===== config.mk =====
export PLATFORM = ihp-sg13g2
export DESIGN_NAME = core_dispatch_queue
export DESIGN_NICKNAME = d
export VERILOG_FILES = /design/src/rtl/core_dispatch_queue_pkg.sv /design/src/rtl/core_dispatch_queue_mem.sv /design/src/rtl/core_dispatch_queue.sv
export SDC_FILE = /design/constraint.sdc
export NUM_CORES = 1
export LEC_CHECK = 0
export BUFFER_PORTS_ARGS = -buffer_cell sg13g2_buf_2
export CORE_ASPECT_RATIO = 2
export CORE_MARGIN = 20
export CORE_UTILIZATION = 55
export DETAILED_ROUTE_END_ITERATION = 7
export PLACE_DENSITY_LB_ADDON = 0.25
export SKIP_LAST_GASP = 1
export SLEW_MARGIN = 0
export SYNTH_ARGS = -nofsm -noshare
export SYNTH_HDL_FRONTEND = slang
export SYNTH_SLANG_ARGS = --single-unit
export TNS_END_PERCENT = 10

===== constraint.sdc =====
create_clock -name clk -period 3.1 [get_ports clk]
set_input_delay 0.31 -clock clk [delete_from_list [all_inputs] [get_ports clk]]
set_output_delay 0.31 -clock clk [all_outputs]
set_load 0.05 [all_outputs]

===== src/rtl/core_dispatch_queue_pkg.sv =====
// Purpose: shared decode/dispatch types, idle slot constant and queue pointer type.
// Latency: n/a (types and constants only).
// Backpressure: n/a.
package core_dispatch_queue_pkg;

    localparam int DQ_DEPTH_DEFAULT = 8;
    localparam int DQ_PTR_W         = $clog2(DQ_DEPTH_DEFAULT);

    // Pointer into a default-sized dispatch queue; wraps naturally.
    typedef logic [DQ_PTR_W-1:0] dq_ptr_t;

    typedef struct packed {
        logic execute;
        logic mem_rd;
        logic mem_wr;
        logic branch;
    } insn_ctrl_t;

    typedef struct packed {
        logic [31:0] pc;
        logic [7:0]  opcode;
        logic [4:0]  rd;
        logic [4:0]  rs1;
        logic [4:0]  rs2;
        logic [15:0] imm;
        insn_ctrl_t  ctrl;
    } insn_decode;

    // Idle slot: all zero, never executes, so dispatch treats it as free to issue.
    localparam insn_decode INSN_IDLE = '0;

endpackage


===== src/rtl/core_dispatch_queue_mem.sv =====
// Purpose: DEPTH-entry decoded-instruction storage, two write and two async read ports.
// Latency: write visible on reads the cycle after the write edge; reads are combinational.
// Backpressure: none; the owner guarantees write addresses never collide.
module core_dispatch_queue_mem
    import core_dispatch_queue_pkg::*;
#(
    parameter int DEPTH = DQ_DEPTH_DEFAULT
) (
    input  logic                     clk,
    input  logic                     we_a,
    input  logic [$clog2(DEPTH)-1:0] waddr_a,
    input  insn_decode               wdat_a,
    input  logic                     we_b,
    input  logic [$clog2(DEPTH)-1:0] waddr_b,
    input  insn_decode               wdat_b,
    input  logic [$clog2(DEPTH)-1:0] raddr_a,
    input  logic [$clog2(DEPTH)-1:0] raddr_b,
    output insn_decode               rdat_a,
    output insn_decode               rdat_b
);

    insn_decode mem [DEPTH];

    // Storage carries no reset; occupancy tracking decides what is meaningful.
    always_ff @(posedge clk) begin
        if (we_a) mem[waddr_a] <= wdat_a;
        if (we_b) mem[waddr_b] <= wdat_b;
    end

    assign rdat_a = mem[raddr_a];
    assign rdat_b = mem[raddr_b];

endmodule


===== src/rtl/core_dispatch_queue.sv =====
// Purpose: in-order decoded-instruction queue feeding dispatch; 2 in, 0..2 out per cycle, flushable.
// Latency: 1 cycle push-to-present; 0 cycles when built with DISPATCH_QUEUE_BYPASS_EN.
// Backpressure: in_ready drops when fewer than two slots are free (registered count only).
module core_dispatch_queue
    import core_dispatch_queue_pkg::*;
#(
    parameter int DEPTH = DQ_DEPTH_DEFAULT
) (
    input  logic                     clk,
    input  logic                     rst,
    input  logic                     flush,
    input  insn_decode               in_a,
    input  insn_decode               in_b,
    input  logic                     in_valid_a,
    input  logic                     in_valid_b,
    output logic                     in_ready,
    output insn_decode               cur_a,
    output insn_decode               cur_b,
    input  logic                     dispatch_a,
    input  logic                     dispatch_b,
    output logic [$clog2(DEPTH):0]   count
);

    localparam int PTR_W = $clog2(DEPTH);
    localparam int CNT_W = PTR_W + 1;

    logic [PTR_W-1:0] head_q;
    logic [PTR_W-1:0] tail_q;
    logic [CNT_W-1:0] count_q;
    logic [PTR_W-1:0] head_p1;
    logic [PTR_W-1:0] tail_p1;

    insn_decode rd_a;
    insn_decode rd_b;

    logic push_en;
    logic push_a;
    logic push_b;
    logic pop_a;
    logic pop_b;
    logic vis_a;
    logic vis_b;
    logic skip_a;
    logic skip_b;
    logic we_a;
    logic we_b;

    assign head_p1 = head_q + PTR_W'(1);
    assign tail_p1 = tail_q + PTR_W'(1);

    // Ready only from the registered count so dispatch never reaches decode combinationally.
    assign in_ready = (count_q <= CNT_W'(DEPTH - 2));
    assign count    = count_q;

    core_dispatch_queue_mem #(
        .DEPTH (DEPTH)
    ) u_mem (
        .clk     (clk),
        .we_a    (we_a),
        .waddr_a (tail_q),
        .wdat_a  (in_a),
        .we_b    (we_b),
        .waddr_b (tail_p1),
        .wdat_b  (in_b),
        .raddr_a (head_q),
        .raddr_b (head_p1),
        .rdat_a  (rd_a),
        .rdat_b  (rd_b)
    );

    // Presentation, push/pop qualification and write-enable suppression for bypassed pops.
    always_comb begin
        push_en = in_ready && !flush && !rst;
        push_a  = push_en && in_valid_a;
        push_b  = push_a && in_valid_b;

        vis_a   = (count_q != '0);
        vis_b   = (count_q >= CNT_W'(2));
        cur_a   = vis_a ? rd_a : INSN_IDLE;
        cur_b   = vis_b ? rd_b : INSN_IDLE;
        skip_a  = 1'b0;
        skip_b  = 1'b0;

`ifdef DISPATCH_QUEUE_BYPASS_EN
        // push_a is already low under flush, so forwarding needs no extra flush term.
        if (count_q == '0) begin
            vis_a = push_a;
            vis_b = push_b;
            cur_a = push_a ? in_a : INSN_IDLE;
            cur_b = push_b ? in_b : INSN_IDLE;
        end else if (count_q == CNT_W'(1)) begin
            vis_b = push_a;
            cur_b = push_a ? in_a : INSN_IDLE;
        end
`endif

        // dispatch_b alone never pops: cur_b cannot leave ahead of cur_a.
        pop_a = dispatch_a && vis_a;
        pop_b = dispatch_a && dispatch_b && vis_b;

`ifdef DISPATCH_QUEUE_BYPASS_EN
        // Entries consumed straight off the input are not stored; head skips their slots.
        if (count_q == '0) begin
            skip_a = pop_a;
            skip_b = pop_b;
        end else if (count_q == CNT_W'(1)) begin
            skip_a = pop_b;
        end
`endif

        we_a = push_a && !skip_a;
        we_b = push_b && !skip_b;
    end

    // Pointer and occupancy update; reset beats flush, flush beats push/pop.
    always_ff @(posedge clk) begin
        if (rst) begin
            head_q  <= '0;
            tail_q  <= '0;
            count_q <= '0;
        end else if (flush) begin
            head_q  <= '0;
            tail_q  <= '0;
            count_q <= '0;
        end else begin
            head_q  <= head_q + PTR_W'(pop_a) + PTR_W'(pop_b);
            tail_q  <= tail_q + PTR_W'(push_a) + PTR_W'(push_b);
            count_q <= count_q + CNT_W'(push_a) + CNT_W'(push_b)
                               - CNT_W'(pop_a) - CNT_W'(pop_b);
        end
    end

    // A younger instruction without its older partner is a decode protocol error.
    always_ff @(posedge clk) begin
        if (!rst) assert (!(in_valid_b && !in_valid_a));
    end

endmodule


==> results_dict.tcl, run 1 <==
set metrics [dict create \
    drv_fanout 1 \
    rows 133 \
    first_pass_iters 5 \
    status "finished with violations" \
    drtAntennaViolNets 0 \
    cts_tree "built" \
    syn_avg_cell_area_sq_um 16.3 \
    cp_cell_sequence "buf_1, buf_1, buf_1, buf_1, buf_1, buf_1, a21oi_1, mux4_1, nor2_1, buf_2" \
    max_freq_ghz 0.379 \
    grt_max_degree 17 \
    wirelength_um 182000 \
    crit_slowest_cell "dfrbpq_1" \
    start_kind "flip-flop" \
    route.detailed.drc 0 \
    area_growth_pct 11.8 \
    clk_path_buf_depth 3 \
    grtUsagemetal4_pct 0.918 \
    peakVddDrop_v 0.0116 \
    endpoint_kind "primary output" \
    rsz0062_at_grt "false" \
    syn_inst 4305 \
    place.gp.congestion 0.563 \
    power_density_nw_per_um2 277 \
    p_leak_nw 3410 \
    ys_types 37 \
    cts_max_level 4 \
    grt_pass1_vias 32600 \
    required_ns 2.79 \
    ys_warn_count 1 \
    syn_area_sq_um 70300 \
    grt_pass1_wl_um 263000 \
    track_usage_pct 14.6 \
    via_per_inst 6.56 \
    cts_resized 0 \
    critical_path_class "reg2out" \
    root_buffer "buf_16" \
    cts.clk_slew.worst_paths_ns 0.03 \
    cts.sinks 610 \
    hold_violations 0 \
    nets 5506 \
    cts_made_buffers 94 \
    synth.most_common_cell "nand2_1" \
    synth_area_leader_cell "dfrbpq_1" \
    ios 312 \
    drive_above_1_share_pct 11.8 \
    synth_seq_cells 610 \
    antenna_found_initial 2 \
    cts_setup_buffers 0 \
    reg2reg_depth 9 \
    cp.arrival_ns 2.33 \
    ys_top_cells_by_area "dfrbpq_1, nand2_1, mux4_1" \
    synth_top_area_share_pct 42.5 \
    fin_util_pct 62.0 \
    period_share_pct 85.0 \
    wire_per_inst_um 34.1 \
    die_y_um 546 \
    clock_latency_ns 0.34 \
    fin_area_sq_um 78600 \
    initial_core_util_pct 55.4 \
    port_buffers 311 \
    dp_hpwl_um 142000 \
    drv_slew 0 \
    gr-usage-metal3_pct 20.4 \
    top_usage_layer "Metal2" \
    worst_slew_pin_slew_ns 0.721 \
    cap_violations 0 \
    worstHoldPathType "in2reg" \
    post-route-min-period_ns 2.64 \
    violations "max-fanout violations" \
    synth_ff_type "dfrbpq_1" \
    dpl-instance-area_sq_um 74200 \
    core_area_sq_um 127000 \
    vias 35100 \
    slew_headroom_pct 71.3 \
    antenna_cells 0 \
    finalSetupViolations 0 \
    dieArea_sq_um 160000 \
    grt_overflow 0 \
    fin_skew_ns 0.0151 \
    synth_commonest_cells "nand2_1, dfrbpq_1, a22oi_1" \
    hold_buffers 0 \
    metal2_usage_pct 39.0 \
    taps 0 \
    die_x_um 293 \
    synth-seq-area-share_pct 42.5 \
    cpMostUsedCell "buf_1" \
    max_stage_delay_ns 0.34 \
    setup_tns_ns 0 \
    worstPathMaxFanout 8 \
    hold_depth 3 \
    drt_iter0_drc 2798 \
]
[report_power, final]
group	total (mW)	internal (mW)	switching [mW]
clock	7.08	4.59	2.48
combinational	2.62	1.13	1.49
sequential	12.1	11.7	0.376
total	21.8	17.5	4.35
[final timing paths]
kind	start	end	slack (ns)
setup / recovery	head_q[1]	cur_a[8]	0.46
hold / removal	in_a[63]	u_mem.mem[0][63]	0.23
setup reg to reg	count[1]	u_mem.mem[2][69]	0.65
hold reg to reg	u_mem.mem[5][47]	u_mem.mem[5][47]	0.28
[stage by stage]
step	hold WS, ns	setup slack, ns	total power [mW]	cells
4_1_cts	0.138	0.335	21.8	5351
6_report	0.233	0.464	21.8	5351
3_5_place_dp	0.277	0.349	14.8	5253
5_1_grt	0.136	0.175	22.4	5351
2_1_floorplan	0.263	1.43	14.0	4914
3_3_place_gp	0.272	0.401	14.7	5253
[layout make-up]
cell class / instances / area (sq um)
fillers: 6745 / 48300
inverters: 8 / 45.4
multi-input cells: 3142 / 32700
clock buffers: 98 / 4450
tie cells: 610 / 4430
flip-flops and latches: 610 / 29900
repair buffers: 883 / 7150
[layer usage]
layer / wire, um / share of wire, %
Metal2: 94700 / 52
Metal3: 72400 / 40
Metal4: 15100 / 8.3
Metal5: 109 / 0.060
[worst max-delay path, delay by kind of cell, from the launching register on]
kind / cells / cell delay, ns
and+or+nand+nor: 1 / 0.09
muxes: 1 / 0.22
DFF: 1 / 0.34
buffers and inverters: 7 / 1.23
AOI/OAI and AO/OA: 1 / 0.11
[cell usage in the layout, fill, tap and decap left out, types with 2 or more instances in the layout]
master / Yosys / layout
a21oi_1: 360 / 360
nor4_1: 3 / 3
xnor2_1: 9 / 9
buf_8: 78 / 5
nand3_1: 3 / 3
a221oi_1: 2 / 2
buf_4: 75 / 3
nor3_1: 14 / 14
o21ai_1: 223 / 223
and2_1: 2 / 2
a22oi_1: 520 / 520
inv_1: 7 / 7
nand2_1: 971 / 971
tiehi: 1 / 610
buf_16: 44 / 98
nor2_2: 3 / 3
mux2_1: 26 / 26
dfrbpq_1: 610 / 610
nor2b_1: 348 / 348
or3_1: 3 / 3
nor3_2: 6 / 6
buf_1: 202 / 522
nand2_2: 160 / 160
mux4_1: 157 / 157
nor4_2: 3 / 3
a21o_1: 2 / 2
buf_2: 144 / 353
nand4_1: 2 / 2
nand2b_1: 161 / 161
nor2_1: 159 / 159
[flip-flops by register name, indices dropped and copies added (netlist names)]
| register | flops |
|---|---|
| tail_q | 3 |
| head_q | 3 |
| count | 4 |
| u_mem.mem | 600 |
[logic make-up after synthesis]
family / Yosys count / synth area share, %
muxes: 184 / 9.21
buffers and inverters: 552 / 11.0
DFF: 610 / 42.5
xor gates and xnor gates: 10 / 0.206
AOI/OAI and AO/OA: 1107 / 15.6
other: 1 / 0.0103
and+or+nand+nor: 1841 / 21.4
No activity file was read; power rests on OpenSTA's default activity.
==> inputs of run 2 (changes only) <==
clock period = 2.3 ns   (was 3.1 ns; I/O delays follow)
==> results_dict.tcl, run 2 (same netlist as run 1, synthesis figures left out) <==
set metrics [dict create \
    status "finished with violations" \
    violations "max-fanout violations" \
    dieArea_sq_um 160000 \
    rows 133 \
    reg2reg_to "u_mem.mem[4][14]" \
    grt_max_degree 17 \
    drv_slew 0 \
    dp_worst_setup_slack_ns -0.123 \
    nets 5574 \
    largest_reg_flops 600 \
    hold_depth 3 \
    core_area_sq_um 127000 \
    regMostFlops "u_mem.mem" \
    die_x_um 293 \
    dp_hpwl_um 146000 \
    reg2reg_depth 10 \
    antenna_cells 0 \
    setup_tns_ns 0 \
    initial_core_util_pct 55.4 \
    r2r_slack_ns 0.26 \
    required_ns 2.07 \
    cts_tree "built" \
    clock_latency_ns 0.35 \
    top_usage_layer "Metal2" \
    post-route-min-period_ns 2.18 \
    start_kind "flip-flop" \
    cp.arrival_ns 1.95 \
    worstHoldPathType "in2reg" \
    cts_max_level 4 \
    via_per_inst 6.61 \
    antenna_found_initial 0 \
    grtUsagemetal4_pct 1.50 \
    wire_per_inst_um 34.3 \
    first_pass_iters 5 \
    rsz0062_at_grt "true" \
    endpoint_kind "primary output" \
    postLayoutSetupSlackWorst_ns 0.123 \
    grt_pass1_wl_um 268000 \
    taps 0 \
    root_buffer "buf_16" \
    worstPathMaxFanout 8 \
    drtAntennaViolNets 0 \
    clk_path_buf_depth 3 \
    p_leak_nw 3360 \
    holdPathEnd "u_mem.mem[2][23]" \
    metal2_usage_pct 39.9 \
    rr_startpoint "count[1]" \
    port_buffers 311 \
    peakVddDrop_v 0.0366 \
    fin_skew_ns 0.0160 \
    fillCellCount 6657 \
    fin_util_pct 63.3 \
    ios 312 \
    power_density_nw_per_um2 367 \
    hp-start "in_a[23]" \
    track_usage_pct 14.9 \
    drv_fanout 1 \
    drive_above_1_share_pct 14.5 \
    finalSetupViolations 0 \
    hold_violations 0 \
    max_freq_ghz 0.459 \
    die_y_um 546 \
    grt_overflow 0 \
    place.gp.congestion 0.561 \
    worst_slew_pin_slew_ns 0.583 \
    wirelength_um 186000 \
    drt_iter0_drc 3141 \
    multi_input_area_sq_um 32700 \
    critical_path_class "reg2out" \
    slew_headroom_pct 76.8 \
    route.detailed.drc 0 \
    cap_violations 0 \
    cts.sinks 610 \
    period_share_pct 94.7 \
    final_common_cell "nand2_1" \
    hold_buffers 0 \
    area_growth_pct 14.2 \
    grt_pass1_vias 33300 \
    cts.clk_slew.worst_paths_ns 0.03 \
    gr-usage-metal3_pct 20.3 \
    cts_made_buffers 94 \
    final-seq-area_sq_um 29900 \
    vias 35800 \
    mostFrequentLayoutCells "nand2_1, tiehi, dfrbpq_1" \
]
==> run 2: cell count changes in the layout (fill, tap and decap cells not counted), moves of 2 or more <==
| cell | previous run | this run |
|---|---|---|
| buf_1 | 522 | 444 |
| buf_4 | 3 | 48 |
| dfrbpq_1 | 610 | 608 |
| buf_8 | 5 | 46 |
| buf_2 | 353 | 412 |
| dfrbpq_2 | 0 | 2 |
==> run 2: per-layer routing <==
layer | up-vias | wire [um]
Metal5 | - | 173
Metal4 | 13 | 18500
Metal3 | 1972 | 71700
Metal2 | 16700 | 95700
Metal1 | 17100 | -
==> run 2: worst max-delay path, stage by stage (launching register included) <==
cell and delay (ns):
dfrbpq_1 0.17, buf_1 0.15, or3_1 0.34, nor2_1 0.14, buf_8 0.16, buf_1 0.19
buf_1 0.20, nor2_1 0.10, buf_2 0.15
==> run 2: what timing repair did <==
action | in CTS | in global routing
pin swaps | 1 | 0
gates resized for setup | 1 | 8
setup endpoints to repair | 54 | 134
setup buffers | 2 | 0
==> run 2: final cells by class <==
cell class | count | area share (%)
clock buffers | 98 | 5.54
inverters | 8 | 0.0565
multi-input cells | 3142 | 40.7
flip-flops and latches | 610 | 37.2
tie cells | 610 | 5.51
repair buffers | 951 | 10.9
==> run 2: power by group <==
group	switching (mW)	total [mW]	internal, mW
clock network	3.35	9.54	6.19
logic	2.01	3.57	1.56
registers	0.505	16.3	15.8
==> run 2: worst max path at each step <==
stage	startpoint	endpoint	slack [ns]	depth (start not counted)
floorplan	count[2]	count[2]	0.69	9
global placement	flush	u_mem.mem[4][61]	-0.09	11
detailed placement	flush	u_mem.mem[4][62]	-0.12	11
CTS	head_q[2]	cur_a[13]	-0.05	6
global route	head_q[1]	cur_a[56]	-0.11	9
finish	count[2]	cur_a[25]	0.12	8
==> run 2: metrics by stage <==
stage / total power, mW / area, sq um / hold WS, ns / instances
2_1_floorplan: 18.8 / 74700 / 0.263 / 4914
3_3_place_gp: 19.8 / 75800 / 0.271 / 5319
3_5_place_dp: 19.9 / 75800 / 0.276 / 5319
4_1_cts: 29.4 / 80300 / 0.0656 / 5419
5_1_grt: 30.2 / 80300 / 0.0389 / 5419
6_report: 29.4 / 80300 / 0.157 / 5419
==> inputs of run 3 (changes only) <==
SETUP_SLACK_MARGIN = 0.3   (was unset)
==> results_dict.tcl, run 3 (same netlist as run 1, synthesis figures left out) <==
set metrics [dict create \
    required_ns 2.53 \
    final_common_cell "nand2_1" \
    drv_fanout 1 \
    drtAntennaViolNets 0 \
    status "finished with violations" \
    area_growth_pct 18.5 \
    critical_path_class "reg2reg" \
    dieArea_sq_um 160000 \
    fin_util_pct 65.6 \
    grt_pass1_wl_um 269000 \
    p_leak_nw 3280 \
    hold_buffers 0 \
    core_area_sq_um 127000 \
    wirelength_um 188000 \
    cts.sinks 610 \
    drt-metal2-wl_um 97400 \
    endpoint_kind "flip-flop" \
    power_density_nw_per_um2 356 \
    max_freq_ghz 0.486 \
    rsz0062_at_grt "true" \
    cts_made_buffers 94 \
    antenna_found_initial 0 \
    vias 36100 \
    route.metal4.wl_um 18600 \
    hold_violations 0 \
    worstHoldPathType "in2reg" \
    max_stage_delay_ns 0.28 \
    peakVddDrop_v 0.0364 \
    setup_tns_ns 0 \
    dp_worst_setup_slack_ns -0.123 \
    dp_hpwl_um 146000 \
    clock_latency_ns 0.35 \
    drv_slew 0 \
    die_x_um 293 \
    cp_cell_sequence "nand3_1, nand4_1, buf_2, buf_1, nor3_1, buf_1, buf_4, buf_1, a22oi_1, nand2_1" \
    slew_headroom_pct 77.3 \
    cp.arrival_ns 2.28 \
    place.gp.congestion 0.561 \
    cts_tree "built" \
    drive_above_1_share_pct 18.9 \
    track_usage_pct 14.9 \
    antenna_cells 0 \
    largest_reg_flops 600 \
    route.detailed.drc 0 \
    mostFrequentLayoutCells "nand2_1, tiehi, dfrbpq_1" \
    first_pass_iters 5 \
    taps 0 \
    regMostFlops "u_mem.mem" \
    ios 312 \
    die_y_um 546 \
    cpMostUsedCell "buf_1" \
    wire_per_inst_um 34.6 \
    period_share_pct 89.4 \
    initial_core_util_pct 55.4 \
    rows 133 \
    root_buffer "buf_16" \
    worstPathMaxFanout 8 \
    post-route-min-period_ns 2.06 \
    port_buffers 311 \
    fin_skew_ns 0.0158 \
    grt_max_degree 17 \
    violations "max-fanout violations" \
    whs_ns 0.157 \
    metal3_length_um 72100 \
    drt_iter0_drc 3027 \
    cts_max_level 4 \
    cap_violations 0 \
    clk_path_buf_depth 3 \
    nets 5603 \
    postLayoutSetupSlackWorst_ns 0.243 \
    cts.clk_slew.worst_paths_ns 0.03 \
    grt_overflow 0 \
    crit_slowest_cell "nand4_1" \
    via_per_inst 6.63 \
    finalSetupViolations 0 \
    grt_pass1_vias 33400 \
    start_kind "flip-flop" \
    worst_slew_pin_slew_ns 0.570 \
]
==> run 3: cell types whose count changed in the layout (fill, tap and decap cells not counted), sizes merged <==
cell / before / now
buf: 1049 / 1078
==> run 3: final cells by class <==
cell class / count / area [sq um]
sequential: 610 / 29900
fill: 6381 / 43600
clock buffer: 98 / 4450
multi-input combinational: 3142 / 33200
inverter: 8 / 45.4
tie: 610 / 4430
timing repair buffer: 980 / 11300
==> run 3: metal layers <==
layer | vias to the layer above | part of all wire [%] | track usage (%)
Metal1 | 17100 | - | -
Metal2 | 17000 | 52 | 40.0
Metal3 | 1981 | 38 | 20.4
Metal4 | 28 | 9.9 | 1.53
Metal5 | - | 0.10 | 0
==> run 3: timing repair <==
| item | 4_1_cts | 5_1_grt |
|---|---|---|
| setup endpoints to repair | 229 | 584 |
| setup buffers | 7 | 24 |
| resized for setup | 166 | 321 |
| pin swaps | 3 | 20 |
==> run 3: worst paths after layout <==
kind                                        from               end  slack, ns  cells past startpoint
worst max-delay path                    count[1]  u_mem.mem[0][29]       0.24                     10
worst min-delay path                    in_a[23]  u_mem.mem[6][23]       0.16                      3
worst max register to register          count[1]  u_mem.mem[0][29]       0.24                     10
worst min register to register  u_mem.mem[5][48]  u_mem.mem[5][48]       0.28                      2
==> run 3: per-stage QoR <==
stage                     std cells  total power [mW]  area [sq um]
after global routing           5448              30.5         83300
final                          5448              29.7         83300
after CTS                      5424              29.4         81100
after floorplan                4914              18.8         74700
after global placement         5319              19.8         75800
after detailed placement       5319              19.9         75800
==> run 3: worst max-delay path, delay by kind of cell (launching register included) <==
| kind | cells | cell delay [ns] |
|---|---|---|
| AO/OA/AOI/OAI | 1 | 0.12 |
| buffers and inverters | 5 | 1.01 |
| flip-flops | 1 | 0.18 |
| AND/OR/NAND/NOR | 4 | 0.64 |
==> run 3: where the power goes <==
part,internal [mW],switching [mW]
Sequential,15.8,0.513
Clock,6.19,3.36
Combinational,1.72,2.09
